### src/rtl/cpa_pkg.sv
// rtl/cpa_pkg.sv - shared types, limits and chunk-width helper for the pipelined CPA
//
// Purpose : Chunk-adder architecture selector, legal parameter limits and
//           the chunk-width helper used by cpa_pipe and cpa_chunk.
// Contents: cpa_arch_e, CPA_MAX_BITS, CPA_MAX_STAGES, cpa_chunk_w().
package cpa_pkg;

    typedef enum logic [1:0] {
        CPA_BEHAV,
        CPA_RCA,
        CPA_KS
    } cpa_arch_e;

    localparam int CPA_MAX_BITS   = 128;
    localparam int CPA_MAX_STAGES = 8;

    // ceil(bits / stages)
    function automatic int cpa_chunk_w(input int bits, input int stages);
        return (bits + stages - 1) / stages;
    endfunction

endpackage

### src/rtl/cpa_chunk.sv
// rtl/cpa_chunk.sv - combinational W-bit chunk adder with selectable architecture
//
// Purpose : One W-bit slice of the carry-propagate adder. Purely combinational.
// Ports   : a, b  [W-1:0] in   addends
//           ci            in   carry into bit 0
//           s     [W-1:0] out  sum
//           co            out  carry out of bit W-1
//           c_msb         out  carry into bit W-1 (feeds signed overflow)
module cpa_chunk
    import cpa_pkg::*;
#(
    parameter int        W    = 8,
    parameter cpa_arch_e ARCH = CPA_BEHAV
) (
    input  logic [W-1:0] a,
    input  logic [W-1:0] b,
    input  logic         ci,
    output logic [W-1:0] s,
    output logic         co,
    output logic         c_msb
);

    logic [W-1:0] w_s;
    logic         w_co;

    if (ARCH == CPA_RCA) begin : g_rca
        logic [W:0] w_c;

        always_comb begin
            w_c    = '0;
            w_c[0] = ci;
            for (int i = 0; i < W; i++) begin
                w_c[i+1] = (a[i] & b[i]) | (w_c[i] & (a[i] ^ b[i]));
            end
        end

        assign w_s  = a ^ b ^ w_c[W-1:0];
        assign w_co = w_c[W];
    end else if (ARCH == CPA_KS) begin : g_ks
        logic [W-1:0] w_p;
        logic [W-1:0] w_gk;
        logic [W-1:0] w_pk;
        logic [W-1:0] w_gt;
        logic [W-1:0] w_pt;
        logic [W:0]   w_cv;

        // Carry-in is folded into bit 0's generate so the prefix result at
        // bit i is directly the carry out of bit i.
        always_comb begin
            w_p     = a ^ b;
            w_gk    = a & b;
            w_gk[0] = w_gk[0] | (w_p[0] & ci);
            w_pk    = w_p;
            w_gt    = '0;
            w_pt    = '0;
            for (int d = 1; d < W; d = d * 2) begin
                w_gt = w_gk;
                w_pt = w_pk;
                for (int i = d; i < W; i++) begin
                    w_gt[i] = w_gk[i] | (w_pk[i] & w_gk[i-d]);
                    w_pt[i] = w_pk[i] & w_pk[i-d];
                end
                w_gk = w_gt;
                w_pk = w_pt;
            end
        end

        assign w_cv = {w_gk, ci};
        assign w_s  = w_p ^ w_cv[W-1:0];
        assign w_co = w_cv[W];
    end else begin : g_behav
        assign {w_co, w_s} = {1'b0, a} + {1'b0, b} + {{W{1'b0}}, ci};
    end

    assign s     = w_s;
    assign co    = w_co;
    // Sum bit = a ^ b ^ carry-in, so the carry into the MSB is recoverable
    // from the MSB alone; for W=1 this reduces to ci.
    assign c_msb = a[W-1] ^ b[W-1] ^ w_s[W-1];

endmodule

### src/rtl/cpa_pipe.sv
// rtl/cpa_pipe.sv - pipelined carry-propagate adder/subtractor with valid/ready handshake
//
// Purpose : BITS-wide add/subtract split into STAGES carry-pipelined chunks.
// Ports   : clk, rst_n        clock, synchronous active-low reset
//           in_valid/in_ready operand handshake
//           a, b [BITS-1:0]   operands; ci carry-in (add only); sub selects a-b
//           out_valid/out_ready result handshake
//           s [BITS-1:0]      sum/difference; co carry-out (sub: 1 = no borrow)
//           ovf               two's-complement signed overflow
module cpa_pipe
    import cpa_pkg::*;
#(
    parameter int        BITS   = 32,
    parameter int        STAGES = 2,
    parameter cpa_arch_e ARCH   = CPA_BEHAV
) (
    input  logic            clk,
    input  logic            rst_n,
    input  logic            in_valid,
    output logic            in_ready,
    input  logic [BITS-1:0] a,
    input  logic [BITS-1:0] b,
    input  logic            ci,
    input  logic            sub,
    output logic            out_valid,
    input  logic            out_ready,
    output logic [BITS-1:0] s,
    output logic            co,
    output logic            ovf
);

    localparam int CW = cpa_chunk_w(BITS, STAGES);

    if (BITS < 1 || BITS > CPA_MAX_BITS || STAGES < 1 || STAGES > CPA_MAX_STAGES ||
        STAGES > BITS || (STAGES * CW - CW) >= BITS) begin : g_bad_params
        $error("cpa_pipe: illegal BITS/STAGES combination");
    end

    // Per-stage registers: operands keep the not-yet-added upper chunks,
    // r_s accumulates the finished lower chunks, r_c is the chunk carry.
    logic [STAGES-1:0] r_valid;
    logic [STAGES-1:0] r_c;
    logic [BITS-1:0]   r_a [STAGES];
    logic [BITS-1:0]   r_b [STAGES];
    logic [BITS-1:0]   r_s [STAGES];
    logic              r_ovf;

    logic [STAGES-1:0] w_ld;
    logic [STAGES-1:0] w_v_i;
    logic [STAGES-1:0] w_c_i;
    logic [STAGES-1:0] w_co;
    logic              w_cm  [STAGES];
    logic [BITS-1:0]   w_a_i [STAGES];
    logic [BITS-1:0]   w_b_i [STAGES];
    logic [BITS-1:0]   w_s_i [STAGES];
    logic [BITS-1:0]   w_s_o [STAGES];

    // A stage loads when it is empty or its successor loads, so bubbles
    // collapse and a stalled output back-pressures only the full stages.
    always_comb begin
        w_ld           = '0;
        w_ld[STAGES-1] = ~r_valid[STAGES-1] | out_ready;
        for (int k = STAGES - 2; k >= 0; k--) begin
            w_ld[k] = ~r_valid[k] | w_ld[k+1];
        end
    end

    always_comb begin
        w_v_i    = '0;
        w_c_i    = '0;
        w_a_i[0] = a;
        w_b_i[0] = sub ? ~b : b;
        w_s_i[0] = '0;
        w_c_i[0] = sub | ci;
        w_v_i[0] = in_valid;
        for (int k = 1; k < STAGES; k++) begin
            w_a_i[k] = r_a[k-1];
            w_b_i[k] = r_b[k-1];
            w_s_i[k] = r_s[k-1];
            w_c_i[k] = r_c[k-1];
            w_v_i[k] = r_valid[k-1];
        end
    end

    for (genvar k = 0; k < STAGES; k++) begin : g_stage
        localparam int LO = k * CW;
        localparam int HI = ((k + 1) * CW < BITS) ? (k + 1) * CW : BITS;
        localparam int WK = HI - LO;
        localparam logic [BITS-1:0] MASK = ({BITS{1'b1}} >> (BITS - WK)) << LO;

        logic [WK-1:0] w_sum;

        cpa_chunk #(
            .W    (WK),
            .ARCH (ARCH)
        ) u_chunk (
            .a     (w_a_i[k][HI-1:LO]),
            .b     (w_b_i[k][HI-1:LO]),
            .ci    (w_c_i[k]),
            .s     (w_sum),
            .co    (w_co[k]),
            .c_msb (w_cm[k])
        );

        assign w_s_o[k] = (w_s_i[k] & ~MASK) | (BITS'(w_sum) << LO);
    end

    always_ff @(posedge clk) begin
        if (!rst_n) begin
            r_valid <= '0;
            r_c     <= '0;
            r_ovf   <= 1'b0;
            for (int k = 0; k < STAGES; k++) begin
                r_a[k] <= '0;
                r_b[k] <= '0;
                r_s[k] <= '0;
            end
        end else begin
            for (int k = 0; k < STAGES; k++) begin
                if (w_ld[k]) begin
                    r_valid[k] <= w_v_i[k];
                    r_a[k]     <= w_a_i[k];
                    r_b[k]     <= w_b_i[k];
                    r_s[k]     <= w_s_o[k];
                    r_c[k]     <= w_co[k];
                end
            end
            if (w_ld[STAGES-1]) begin
                r_ovf <= w_cm[STAGES-1] ^ w_co[STAGES-1];
            end
        end
    end

    assign in_ready  = w_ld[0];
    assign out_valid = r_valid[STAGES-1];
    assign s         = r_s[STAGES-1];
    assign co        = r_c[STAGES-1];
    assign ovf       = r_ovf;

endmodule

### config.mk
export PLATFORM = asap7
export DESIGN_NAME = cpa_pipe
export DESIGN_NICKNAME = d
export VERILOG_FILES = /design/src/rtl/cpa_pkg.sv /design/src/rtl/cpa_chunk.sv /design/src/rtl/cpa_pipe.sv
export SDC_FILE = /design/constraint.sdc
export NUM_CORES = 1
export LEC_CHECK = 0
export BUFFER_PORTS_ARGS = -buffer_cell BUFx2_ASAP7_75t_R
export CAP_MARGIN = 20
export CORE_MARGIN = 2
export CORE_UTILIZATION = 55
export CORNER = BC
export DETAILED_ROUTE_END_ITERATION = 6
export HOLD_SLACK_MARGIN = 6.0
export PLACE_DENSITY = 0.79
export SETUP_SLACK_MARGIN = 30.0
export SLEW_MARGIN = 20
export SYNTH_ARGS = -nofsm -noshare
export SYNTH_HDL_FRONTEND = slang
export SYNTH_SLANG_ARGS = --single-unit
### constraint.sdc
# times in ps, capacitances in fF
create_clock -name clk -period 1330 [get_ports clk]
set_clock_uncertainty 10 [all_clocks]
set_input_delay 133 -clock clk [delete_from_list [all_inputs] [get_ports clk]]
set_output_delay 133 -clock clk [all_outputs]
set_load 1 [all_outputs]
### asap7_excerpts/config.mk
# From asap7/config.mk (excerpt)
# The design's config.mk overrides what is set with ?=.
export DONT_USE_CELLS          = *x1p*_ASAP7* *xp*_ASAP7*
export DONT_USE_CELLS          += SDF* ICG*
export PLACE_DENSITY ?= 0.60
export MIN_ROUTING_LAYER       ?= M2
export MIN_CLK_ROUTING_LAYER   ?= M4
export MAX_ROUTING_LAYER       ?= M7
### asap7_excerpts/tech.lef
# From asap7/lef/asap7_tech_1x_201209.lef (excerpt)
LAYER M2
  TYPE ROUTING ;
  DIRECTION HORIZONTAL ;
  WIDTH 0.018 ;
  PITCH 0.045 0.036 ;
END M2
LAYER M3
  TYPE ROUTING ;
  DIRECTION VERTICAL ;
  PITCH 0.036 ;
  WIDTH 0.018 ;
END M3
LAYER M4
  TYPE ROUTING ;
  DIRECTION HORIZONTAL ;
  PITCH 0.048 ;
  WIDTH 0.024 ;
END M4
LAYER M5
  TYPE ROUTING ;
  DIRECTION VERTICAL ;
  PITCH 0.048 ;
  WIDTH 0.024 ;
END M5
LAYER M6
  TYPE ROUTING ;
  DIRECTION HORIZONTAL ;
  PITCH 0.064 ;
  WIDTH 0.032 ;
END M6
LAYER M7
  TYPE ROUTING ;
  DIRECTION VERTICAL ;
  PITCH 0.064 ;
  WIDTH 0.032 ;
  TYPE ROUTING ;
  DIRECTION VERTICAL ;
END M7
# From asap7/lef/asap7sc7p5t_28_R_1x_220121a.lef (excerpt)
SITE asap7sc7p5t
  CLASS CORE ;
  SIZE 0.054 BY 0.270 ;
END asap7sc7p5t
### asap7_excerpts/setRC.tcl
# From asap7/setRC.tcl (excerpt)
# Resistance in kohm and capacitance in fF, per um of wire. Final timing uses extracted values instead.
set_layer_rc -layer M2 -resistance 4.62311E-02 -capacitance 1.84542E-01
set_layer_rc -layer M3 -resistance 3.63251E-02 -capacitance 1.53955E-01
set_layer_rc -layer M4 -resistance 2.03083E-02 -capacitance 1.89434E-01
set_layer_rc -layer M5 -resistance 1.93005E-02 -capacitance 1.71593E-01
set_layer_rc -layer M6 -resistance 1.18619E-02 -capacitance 1.76146E-01
set_layer_rc -layer M7 -resistance 1.25311E-02 -capacitance 1.47030E-01
set_wire_rc -signal -resistance 3.23151E-02 -capacitance 1.73323E-01
set_wire_rc -clock -resistance 5.13971E-02 -capacitance 1.44549E-01
### asap7_excerpts/cells.lib
/* Excerpt of the cell library that the flow read, with its values unchanged. Cells: for some kinds
   of gate, the type with the most instances after synthesis (run 1). Some cells of the worst setup
   path after layout (run 1) are included. Delay tables are given for some arcs of that path. Where
   several tables fit an arc's edges, the slowest sets its delay; tables that set no delay on this
   path are left out. Further tables are examples, with their first few index points only. Units and
   nominal conditions, the same in each file, are given once. Other cells, attributes and tables are
   omitted. */
/* asap7/lib/NLDM/asap7sc7p5t_AO_RVT_FF_nldm_211120.lib.gz */
library (asap7sc7p5t_AO_RVT_FF_nldm_211120) {
  delay_model : table_lookup;
  capacitive_load_unit (1,ff);
  leakage_power_unit : "1pW";
  time_unit : "1ps";
  voltage_unit : "1V";
  input_threshold_pct_fall : 50;
  input_threshold_pct_rise : 50;
  nom_temperature : 0;
  nom_voltage : 0.77;
  output_threshold_pct_fall : 50;
  output_threshold_pct_rise : 50;
  slew_lower_threshold_pct_fall : 10;
  slew_lower_threshold_pct_rise : 10;
  slew_upper_threshold_pct_fall : 90;
  slew_upper_threshold_pct_rise : 90;
  operating_conditions (PVT_0P77V_0C) {
    process : 1;
    temperature : 0;
    voltage : 0.77;
  }
  lu_table_template (delay_template_7x7_x1) {
    variable_1 : input_net_transition;
    variable_2 : total_output_net_capacitance;
  }
  cell (AOI221x1_ASAP7_75t_R) {
    area : 0.20412;
    pin (Y) {
      direction : output;
      function : "(!A1 * !B1 * !C) + (!A1 * !B2 * !C) + (!A2 * !B1 * !C) + (!A2 * !B2 * !C)";
      timing () {
        related_pin : "B2";
        timing_sense : negative_unate;
        timing_type : combinational;
        when : "(A1 * !A2 * B1 * !C)";
        cell_rise (delay_template_7x7_x1) {
          index_1 ("5, 10, 20, 40, 80, 160, 320");
          index_2 ("0.72, 1.44, 2.88, 5.76, 11.52, 23.04, 46.08");
          values ( \
            "9.91946, 12.6724, 18.1373, 29.0134, 50.7124, 94.0944, 180.863", \
            "11.1408, 13.9264, 19.3774, 30.2737, 51.9856, 95.3481, 182.121", \
            "13.1934, 16.2399, 21.8185, 32.6634, 54.4034, 97.8116, 184.515", \
            "16.0672, 19.7238, 26.0982, 37.548, 59.2754, 102.713, 189.393", \
            "19.9118, 24.6074, 32.3927, 45.8789, 69.0415, 112.424, 198.841", \
            "25.161, 31.0796, 41.1079, 57.8762, 85.389, 131.943, 218.77", \
            "32.4455, 39.9994, 52.6863, 74.0446, 108.615, 163.335, 256.858" \
          );
        }
      }
    }
    pin (A1) {
      direction : input;
      capacitance : 0.975663;
    }
    pin (A2) {
      direction : input;
      capacitance : 0.929709;
    }
    pin (B1) {
      direction : input;
      capacitance : 0.978058;
    }
    pin (B2) {
      direction : input;
      capacitance : 0.937198;
    }
    pin (C) {
      direction : input;
      capacitance : 0.953341;
    }
  }
}
/* asap7/lib/NLDM/asap7sc7p5t_INVBUF_RVT_FF_nldm_220122.lib.gz */
library (asap7sc7p5t_INVBUF_RVT_FF_nldm_211120) {
  cell (BUFx2_ASAP7_75t_R) {
    area : 0.0729;
    leakage_power () {
      value : 86.9786;
    }
    pin (Y) {
      direction : output;
      function : "A";
    }
    pin (A) {
      direction : input;
      capacitance : 0.577042;
    }
  }
  cell (INVx1_ASAP7_75t_R) {
    area : 0.04374;
    leakage_power () {
      value : 32.6162;
    }
    pin (Y) {
      direction : output;
      function : "!A";
    }
    pin (A) {
      direction : input;
      capacitance : 0.683716;
    }
  }
}
/* asap7/lib/NLDM/asap7sc7p5t_SIMPLE_RVT_FF_nldm_211120.lib.gz */
library (asap7sc7p5t_SIMPLE_RVT_FF_nldm_250407) {
  lu_table_template (delay_template_7x7) {
    variable_1 : input_net_transition;
    variable_2 : total_output_net_capacitance;
  }
  cell (AND4x1_ASAP7_75t_R) {
    area : 0.10206;
    pin (Y) {
      direction : output;
      function : "(A * B * C * D)";
      timing () {
        related_pin : "D";
        timing_sense : positive_unate;
        timing_type : combinational;
        cell_fall (delay_template_7x7) {
          index_1 ("5, 10, 20, 40, 80, 160, 320");
          index_2 ("0.72, 1.44, 2.88, 5.76, 11.52, 23.04, 46.08");
          values ( \
            "11.9384, 13.9406, 17.524, 24.3271, 37.7117, 64.3457, 117.561", \
            "13.6485, 15.6408, 19.234, 26.0408, 39.426, 66.0687, 119.294", \
            "16.7006, 18.7098, 22.2957, 29.1226, 42.5212, 69.1663, 122.387", \
            "21.0264, 23.119, 26.7831, 33.6325, 47.0333, 73.6864, 126.929", \
            "26.9469, 29.1574, 32.8986, 39.7511, 53.2112, 79.8744, 133.113", \
            "35.0162, 37.4729, 41.4038, 48.3646, 61.7663, 88.4739, 141.753", \
            "46.4045, 49.2506, 53.579, 60.7597, 74.1975, 100.902, 154.216" \
          );
        }
      }
    }
    pin (A) {
      direction : input;
      capacitance : 0.65759;
    }
    pin (B) {
      direction : input;
      capacitance : 0.613859;
    }
    pin (C) {
      direction : input;
      capacitance : 0.612111;
    }
    pin (D) {
      direction : input;
      capacitance : 0.630056;
    }
  }
  cell (XNOR2x2_ASAP7_75t_R) {
    area : 0.16038;
    cell_leakage_power : 154.365;
    leakage_power () {
      value : 154.365;
    }
    pin (Y) {
      direction : output;
      function : "(A * B) + (!A * !B)";
    }
    pin (A) {
      direction : input;
      capacitance : 1.08224;
    }
    pin (B) {
      direction : input;
      capacitance : 1.01434;
    }
  }
}
/* asap7/lib/NLDM/asap7sc7p5t_SEQ_RVT_FF_nldm_220123.lib */
library (asap7sc7p5t_SEQ_RVT_FF_nldm_220123) {
  power_lut_template (passive_power_template_7x1) {
    variable_1 : input_transition_time;
  }
  cell (DFFHQNx1_ASAP7_75t_R) {
    area : 0.2916;
    leakage_power () {
      value : 150.698;
    }
    pin (QN) {
      direction : output;
      function : "IQN";
    }
    pin (CLK) {
      direction : input;
      capacitance : 0.52201;
      internal_power () {
        when : "(!D * !QN)";
        fall_power (passive_power_template_7x1) {
          index_1 ("5, 10, 20");
          values ( \
            "0.729938, 0.724046, 0.718802" \
          );
        }
      }
    }
    pin (D) {
      direction : input;
      capacitance : 0.62135;
    }
    ff (IQN,IQNN) {
      clocked_on : "CLK";
      next_state : "!D";
    }
  }
}
; Use of the excerpt's cells after synthesis (run 1)
[synth_cell_usage]
columns = cell_type, n, area_um2
row1 = INVx1, 87, 3.805
row2 = DFFHQNx1, 85, 24.786
row3 = BUFx2, 62, 4.520
row4 = XNOR2x2, 58, 9.302
row5 = AND4x1, 4, 0.408
row6 = AOI221x1, 1, 0.204
row7 = types not in the excerpt (31), 329, 38.972
row8 = total, 626, 81.998

; Cell delays on the worst setup path of the routed design (run 1)
; With extracted wires. A load is pins plus wire; the timer also models wire resistance, so a delay can differ from the table's value at that load.
[layout_path_start]
path_kind = input port to flip-flop
port_arrival_ps = 133.0
[layout_path_arcs]
columns = cell_type, pins, edges, input_wire_delay_ps, input_transition_ps, output_load_fF, arc_delay_ps
row1 = BUFx2, A->Y, rise->rise, 0.0, 0.1, 53.58, 68.6
row2 = XNOR2x2, A->Y, rise->rise, 5.5, 181.9, 2.32, 39.7
row3 = FAx1, B->CON, rise->fall, 0.2, 14.3, 3.03, 24.4
row4 = FAx1, CI->CON, fall->rise, 0.1, 40.4, 3.49, 39.0
row5 = INVx1, A->Y, rise->fall, 0.5, 58.1, 1.43, 14.5
row6 = OR3x1, C->Y, fall->fall, 0.1, 18.8, 1.27, 24.0
row7 = OA211x2, B->Y, fall->fall, 0.1, 11.4, 0.75, 26.2
row8 = AO221x1, B2->Y, fall->fall, 0.1, 9.4, 2.17, 25.3
row9 = AND4x1, D->Y, fall->fall, 0.2, 16.3, 1.28, 17.1
row10 = OA211x2, A1->Y, fall->fall, 0.1, 9.2, 1.02, 22.4
row11 = AOI221x1, B2->Y, fall->rise, 0.1, 10.0, 3.23, 20.5
row12 = OA21x2, A1->Y, rise->rise, 0.5, 35.3, 1.68, 23.7
row13 = XNOR2x1, A->Y, rise->rise, 0.1, 10.0, 0.59, 15.4
row14 = AO32x1, A3->Y, rise->rise, 0.1, 10.8, 0.67, 17.7
[layout_path_end]
t_arrival_ps = 518.9
required_ps = 1359.1
setup_slack_ps = 840.2

==> results of run 1 <==
==> cells in the mapped netlist, drive strengths merged <==
library cell  count  area share
INV              88       0.047
DFFHQN           85        0.30
BUF              66       0.063
XNOR2            61        0.12
OA211            38       0.054
NAND2            37       0.039
AO21             30       0.032
AO32             30       0.043
OAI22            30       0.053
XOR2             27       0.053
MAJ              21       0.034
OR2              19       0.020
AND2             18       0.019
OA21             16       0.020
AO221            10       0.018
AND3              8      0.0085
AOI21             7       0.010
OA22              6       0.011
AO22              5      0.0080
AND4              4      0.0050
FA                4       0.010
OR3               4      0.0043
AO211             2      0.0057
AO31              2      0.0057
NOR2              2      0.0021
OAI21             2      0.0028
AOI221            1      0.0025
NAND3             1      0.0020
OA221             1      0.0028
OA31              1      0.0027
==> cells by family (layout without fill, tap and decap cells) <==
logic type	after synthesis	in the layout
flip-flops	85	85
XOR/XNOR	88	88
AND/OR/NAND/NOR	93	93
adder cells (fa/ha/maj)	25	25
buffers and inverters	154	209
AO/OA/AOI/OAI	181	181
==> worst paths after layout <==
path | startpoint | to | slack (ps) | cells after the start
max | sub | r_s[0][14] | 840 | 14
min reg2reg | r_s[0][55] | r_s[0][55] | 26 | 1
max reg2reg | r_b[0][16] | r_s[0][62] | 983 | 14
min | r_s[0][55] | r_s[0][55] | 26 | 1
==> metal layers <==
metal / track usage / vias up / routed length, µm
M7: 0 / - / 0
M6: 0 / 0 / 0
M5: 0.03323 / 0 / 92
M4: 0.02519 / 69 / 151
M3: 0.1424 / 275 / 746
M2: 0.1565 / 2979 / 595
M1: - / 2204 / -
==> power groups by stage <==
stage / logic, mW / registers, mW / clock network (mW)
CTS: 0.0936 / 0.120 / 0.0688
global placement: 0.0922 / 0.124 / 0
floorplan: 0.0819 / 0.122 / 0
global route: 0.0975 / 0.121 / 0.0716
finish: 0.0932 / 0.120 / 0.0678
detailed placement: 0.0934 / 0.124 / 0
==> worst register-to-register path, stage by stage (launching register included) <==
cell and delay [ps]:
DFFHQNx1 37, INVx1 13, FAx1 25, INVx1 16, FAx1 22, MAJx2 28
OA221x2 26, OA31x2 18, MAJx2 23, MAJx2 21, MAJx2 23, OR3x1 21
OA211x2 28, XNOR2x1 11, OA21x2 17
==> state kept, by name (all words and copies together), names as in the netlist <==
signal,count
r_s,48
r_a,16
r_b,16
r_c,2
r_valid,2
ovf,1
==> cell type report <==
cell class	instances	area [µm²]
Clock buffer	12	1.502
Clock inverter	4	0.6415
Fill cell	771	55.11
Inverter	88	3.878
Multi-Input combinational cell	387	48.20
Sequential cell	85	24.79
Tap cell	88	2.566
Timing Repair Buffer	105	7.655
==> stage by stage <==
step	utilization	instance area (µm²)
finish	0.6182	89.23
global placement	0.6033	87.09
global route	0.6182	89.23
detailed placement	0.6033	87.09
floorplan	-	82.00
CTS	0.6182	89.23
==> layout by cell type, fill, tap and decap left out, drive strengths merged, types with 5 or more instances in the layout <==
cell	count
MAJ	21
AO32	30
OA211	38
OA22	6
BUF	117
AO221	10
INV	91
DFFHQN	85
XNOR2	61
AOI21	7
OR2	19
XOR2	27
AO21	30
OA21	16
AND3	8
AO22	5
NAND2	37
AND2	18
OAI22	30
==> run metrics, run 1 <==
status=completed; Synth cell types=37; share of layout cells above drive strength 1=0.4846; compound-gate portion of the synthesized area=0.2706; Final Slew Violations=0; sum of negative setup slack=0 ps; Final ANT Viol Nets=0; CP Capture Type=flop; fin crit period=between 400 and 500 ps; vias in the first global route=5113; I/O Buffers=approximately 110; sum of buffers and inverters on the critical path=2; H-tree lvl count=3; DP Wirelength=approximately 1200 µm; Worst Tran Pin Value=202.8 ps; f_max=a little over 2 GHz; switching pwr=~0.084 mW; XOR/XNOR Fraction of Synth Area=0.1728; Post-Route WL=1585 µm; Residual DRC=0; slew margin rel.=0.3662; CP Max Fanout=51; syn nets=700; gpl congestion=0.5683; fin nets=750; Comb power frac=0.331; CTS tree=done; Overflow after GRT=0; All-Layer GR Usage=0.07322; Hold Fails Final Rpt=0; max-cap violation count=0; TritonCTS buffer count=9; Peak VDD IR=between 0.8 and 0.9 mV; switching part of the total=0.2995; Slowest cell on crit path=BUFx2; Post-Syn Area=just over 80 µm²; Min Hold Slack=25.59 ps; Final WS setup=about 840 ps; Crit path max-delay family=compound AO/OA/AOI/OAI gates; Seq/Total Area, Yosys=0.3023; simple-gate area share of the yosys netlist=0.1008; CTS Root Cell=BUFx4; clk sinks=85; post-cts hold buffer count=0; first-pass GRT wire length=about 2500 µm; die height=between 15 and 20 µm; synth warn=1; cell count after synthesis=roughly 630; CP max stage delay=69 ps; Boundary Pins=106; clock-pin slew on the worst setup and hold paths=between 20 and 25 ps; antenna cell count=0; Setup-failing EPs final=0; largest family of logic cells by synthesized area=compound AO/OA/AOI/OAI gates; P per Cell Area=approximately 3200 mW/mm²; wire per inst=2.061 µm; clock power share=0.241; die area=262.8 µm²; Starting DRT DRC Count=about 110; RSZ-0062 raised after global routing=no; post-synthesis adder-cell area fraction=0.04356; post-synthesis area per instance=about 0.13 µm²; Post-CTS Setup Inserts=0; Leak=approximately 57 nW; row cnt=between 40 and 50; First-pass DRT Iterations=4; Worst EP arrival=about 520 ps; pre-CTS WS=roughly 800 ps; internal power=0.1969 mW; Pwr Total=0.2812 mW; largest net degree at the start of global routing=61; crit-path cells=BUFx2, XNOR2x2, FAx1, FAx1, INVx1, OR3x1, OA211x2, AO221x1, AND4x1, OA211x2, AOI221x1, OA21x2, XNOR2x1, AO32x1; WS Path Type=input port to flop; DR vias/cell=around 7; clk buf depth=2; core area=approximately 140 µm²; Worst-Skew Late Latency=49 ps; Die X=between 15 and 20 µm; period utilisation layout=0.3682; flops & latches, synth=85; Hold Path Class=flop to flop; # placed instances=~750; Initial Utilization=0.5681; Layout Cells excl Fill=between 700 and 800; Data required, critical path=approximately 1400 ps; post_cts resized=0; Area Overhead vs Synth=8.819%; startpoint class of the critical path=input port; sequential share of power=0.427; vias=5527
(Power assumes the default switching activity.)
==> run 2, diff against run 1 <==
Settings changed: ABC_AREA set to 1.
Clock period 1330 ps to 460 ps, I/O delays scaled along.
==> run 2 against run 1 <==
Net effect: die area fell by 1.1%; sequential power grew to 2.8 times the previous value; first-iteration DRC count down 5.5%; global-route usage increased by 0.079 points; wire length is 1.3% lower; register-to-register slack worse by 800 ps; core utilization increased by 1.8 points.
==> run metrics, run 2 <==
status=completed; top_reg_cell synth=DFFHQNx1; most instantiated cells after synthesis=INVx1, DFFHQNx1, NOR2x1; Final WS setup=183.7 ps (-656.5 ps); Data required, critical path=485 ps (-874 ps); Pwr Total=0.8447 mW (+200%); cell count after synthesis=663 (+5.9%); # placed instances=806 (+7.0%); All-Layer GR Usage=0.07401 (+0.0007933); synth warn=1 (unchanged); HP Start=b[29]; Seq/Total Area, Yosys=0.3066 (+0.004362); WS Path Type=flop to flop; DP Area=87.17 µm² (+0.10%); most common cell after layout, fill and taps aside=INVx1; Residual DRC=0 (unchanged); sum of negative setup slack=0 ps (unchanged); Worst EP arrival=302 ps (-217 ps); gpl congestion=0.5552 (-2.3%); slew margin rel.=0.4955 (+0.1293); largest net degree at the start of global routing=62 (+1.6%); I/O Buffers=105 (unchanged); Layout Cells excl Fill=842 (+9.5%); max-cap violation count=0 (unchanged); First-pass DRT Iterations=4 (unchanged); RSZ-0062 raised after global routing=no; H-tree lvl count=3 (unchanged); row cnt=44 (unchanged); clk sinks=85 (unchanged); syn nets=737 (+5.3%); Hold Path Class=input port to flop; Post-Syn Area=80.83 µm² (-1.4%); post_cts resized=0 (unchanged); post-synth top area share=0.3066 (+0.004362); Most flops, register=r_s; most common cell in the synthesized netlist=INVx1; Area contributors post-synth=DFFHQNx1, XOR2x2, INVx1; Worst-Skew Late Latency=49 ps (about the same); Final Slew Violations=0 (unchanged); CP max stage delay=61 ps (-7 ps); P per Cell Area=9275 mW/mm² (+190%); first-pass GRT wire length=2570 µm (+1.6%); TritonCTS buffer count=9 (unchanged); CP Max Fanout=37 (-27%); Overflow after GRT=0 (unchanged); Reg2Reg Setup Slack=184 ps (-800 ps); share of layout cells above drive strength 1=0.3501 (-0.1344); die area=259.9 µm² (-1.1%); clk buf depth=2 (unchanged); Die X=16.12 µm (-0.54%); startpoint class of the critical path=flop; Synth area leader=DFFHQNx1; Slowest cell on crit path=INVx1; post-cts hold buffer count=19 (+19); Leak=55.64 nW (-1.5%); f_max=around 3.6 GHz; Peak VDD IR=3.022 mV (+270%); CTS Root Cell=BUFx4; CP Capture Type=flop; vias in the first global route=5404 (+5.7%); core area=143.1 µm² (-0.89%); Area Overhead vs Synth=12.66%; Hold Fails Final Rpt=0 (unchanged); fin nets=823 (+9.7%); Initial Utilization=0.5650 (-0.003056); Starting DRT DRC Count=103 (-5.5%); antenna cell count=0 (unchanged); ys async rst share=0 (unchanged); die height=16.12 µm (-0.54%); Final ANT Viol Nets=0 (unchanged); worst r2r src=r_valid[0]; period utilisation layout=0.6006; flops & latches, synth=85 (unchanged); CP startpoint=r_valid[0]; filler cell count in the final layout=787 (+2.1%); crit-path cells=INVx1, AND2x2, NOR2x1, BUFx3, OAI21x1, OAI22x1; Boundary Pins=106 (unchanged); Post-Route WL=1565 µm (-1.3%); wire per inst=1.859 µm (-9.8%); Synth cell types=28 (-24%); largest registers=r_s: 48 flops, r_a: 16 flops, r_b: 16 flops; DP Wirelength=1286 µm (+3.4%); Min Hold Slack=7.626 ps (-17.96 ps); vias=5545 (+0.33%); Setup-failing EPs final=0 (unchanged); CTS tree=done; max FFs per register=48 (unchanged); fin crit period=~280 ps; pre-CTS WS=153.5 ps (-625.4 ps); Post-CTS Setup Inserts=0 (unchanged); fin area=91.07 µm² (+2.1%); DR vias/cell=6.586 (-8.4%); clock-pin slew on the worst setup and hold paths=21 ps (about the same); most frequent cells in the layout=INVx1, BUFx2, DFFHQNx1, NOR2x1, XOR2x2; Post-Route Utilization=0.6366 (+0.01838); post-synthesis area per instance=0.1219 µm² (-6.9%); Worst Tran Pin Value=161.4 ps (-41.38 ps)
[run 2: per-layer routing]
layer  vias to the layer above  global-route usage  wire length [µm]
M1                        2259                   -                 -
M6                           0                   0                 0
M7                           -                   0                 0
M4                          67             0.02948               177
M3                         317              0.1453               738
M2                        2902              0.1600               577
M5                           0             0.02533                73
[run 2: cell type report]
class                           instances  area [µm²]  share of cell area
Multi-Input combinational cell        399       46.42              0.5098
Sequential cell                        85       24.79              0.2722
Timing Repair Buffer                  127       9.287              0.1020
Inverter                              127       5.570             0.06116
Tap cell                               88       2.566             0.02818
Clock buffer                           14       2.260             0.02482
Clock inverter                          2      0.1750            0.001921
[run 2: final timing paths]
kind / endpoint / cells after the start
worst max-delay path: r_s[0][8] / 6
worst min-delay path: r_b[0][29] / 3
worst max register to register: r_s[0][8] / 6
worst min register to register: r_s[0][40] / 1
[run 2: cell families after synthesis]
group / synth area share
xor gates and xnor gates: 0.1436
AOI/OAI and AO/OA: 0.2440
adders and majority gates: 0.02309
buffers and inverters: 0.1190
and+or+nand+nor: 0.1636
DFF: 0.3066
[run 2: report_power, final]
| part | switching [mW] | total [mW] | internal, mW |
|---|---|---|---|
| clock | 0.102 | 0.235 | 0.132 |
| sequential | 0.0173 | 0.336 | 0.319 |
| combinational | 0.143 | 0.274 | 0.131 |
[run 2: critical path: cells and delay by family, from the launching register on]
family                 cells  cell delay, ps
DFF                        1              38
and+or+nand+nor            2              84
buffers and inverters      2             102
AOI/OAI and AO/OA          2              25
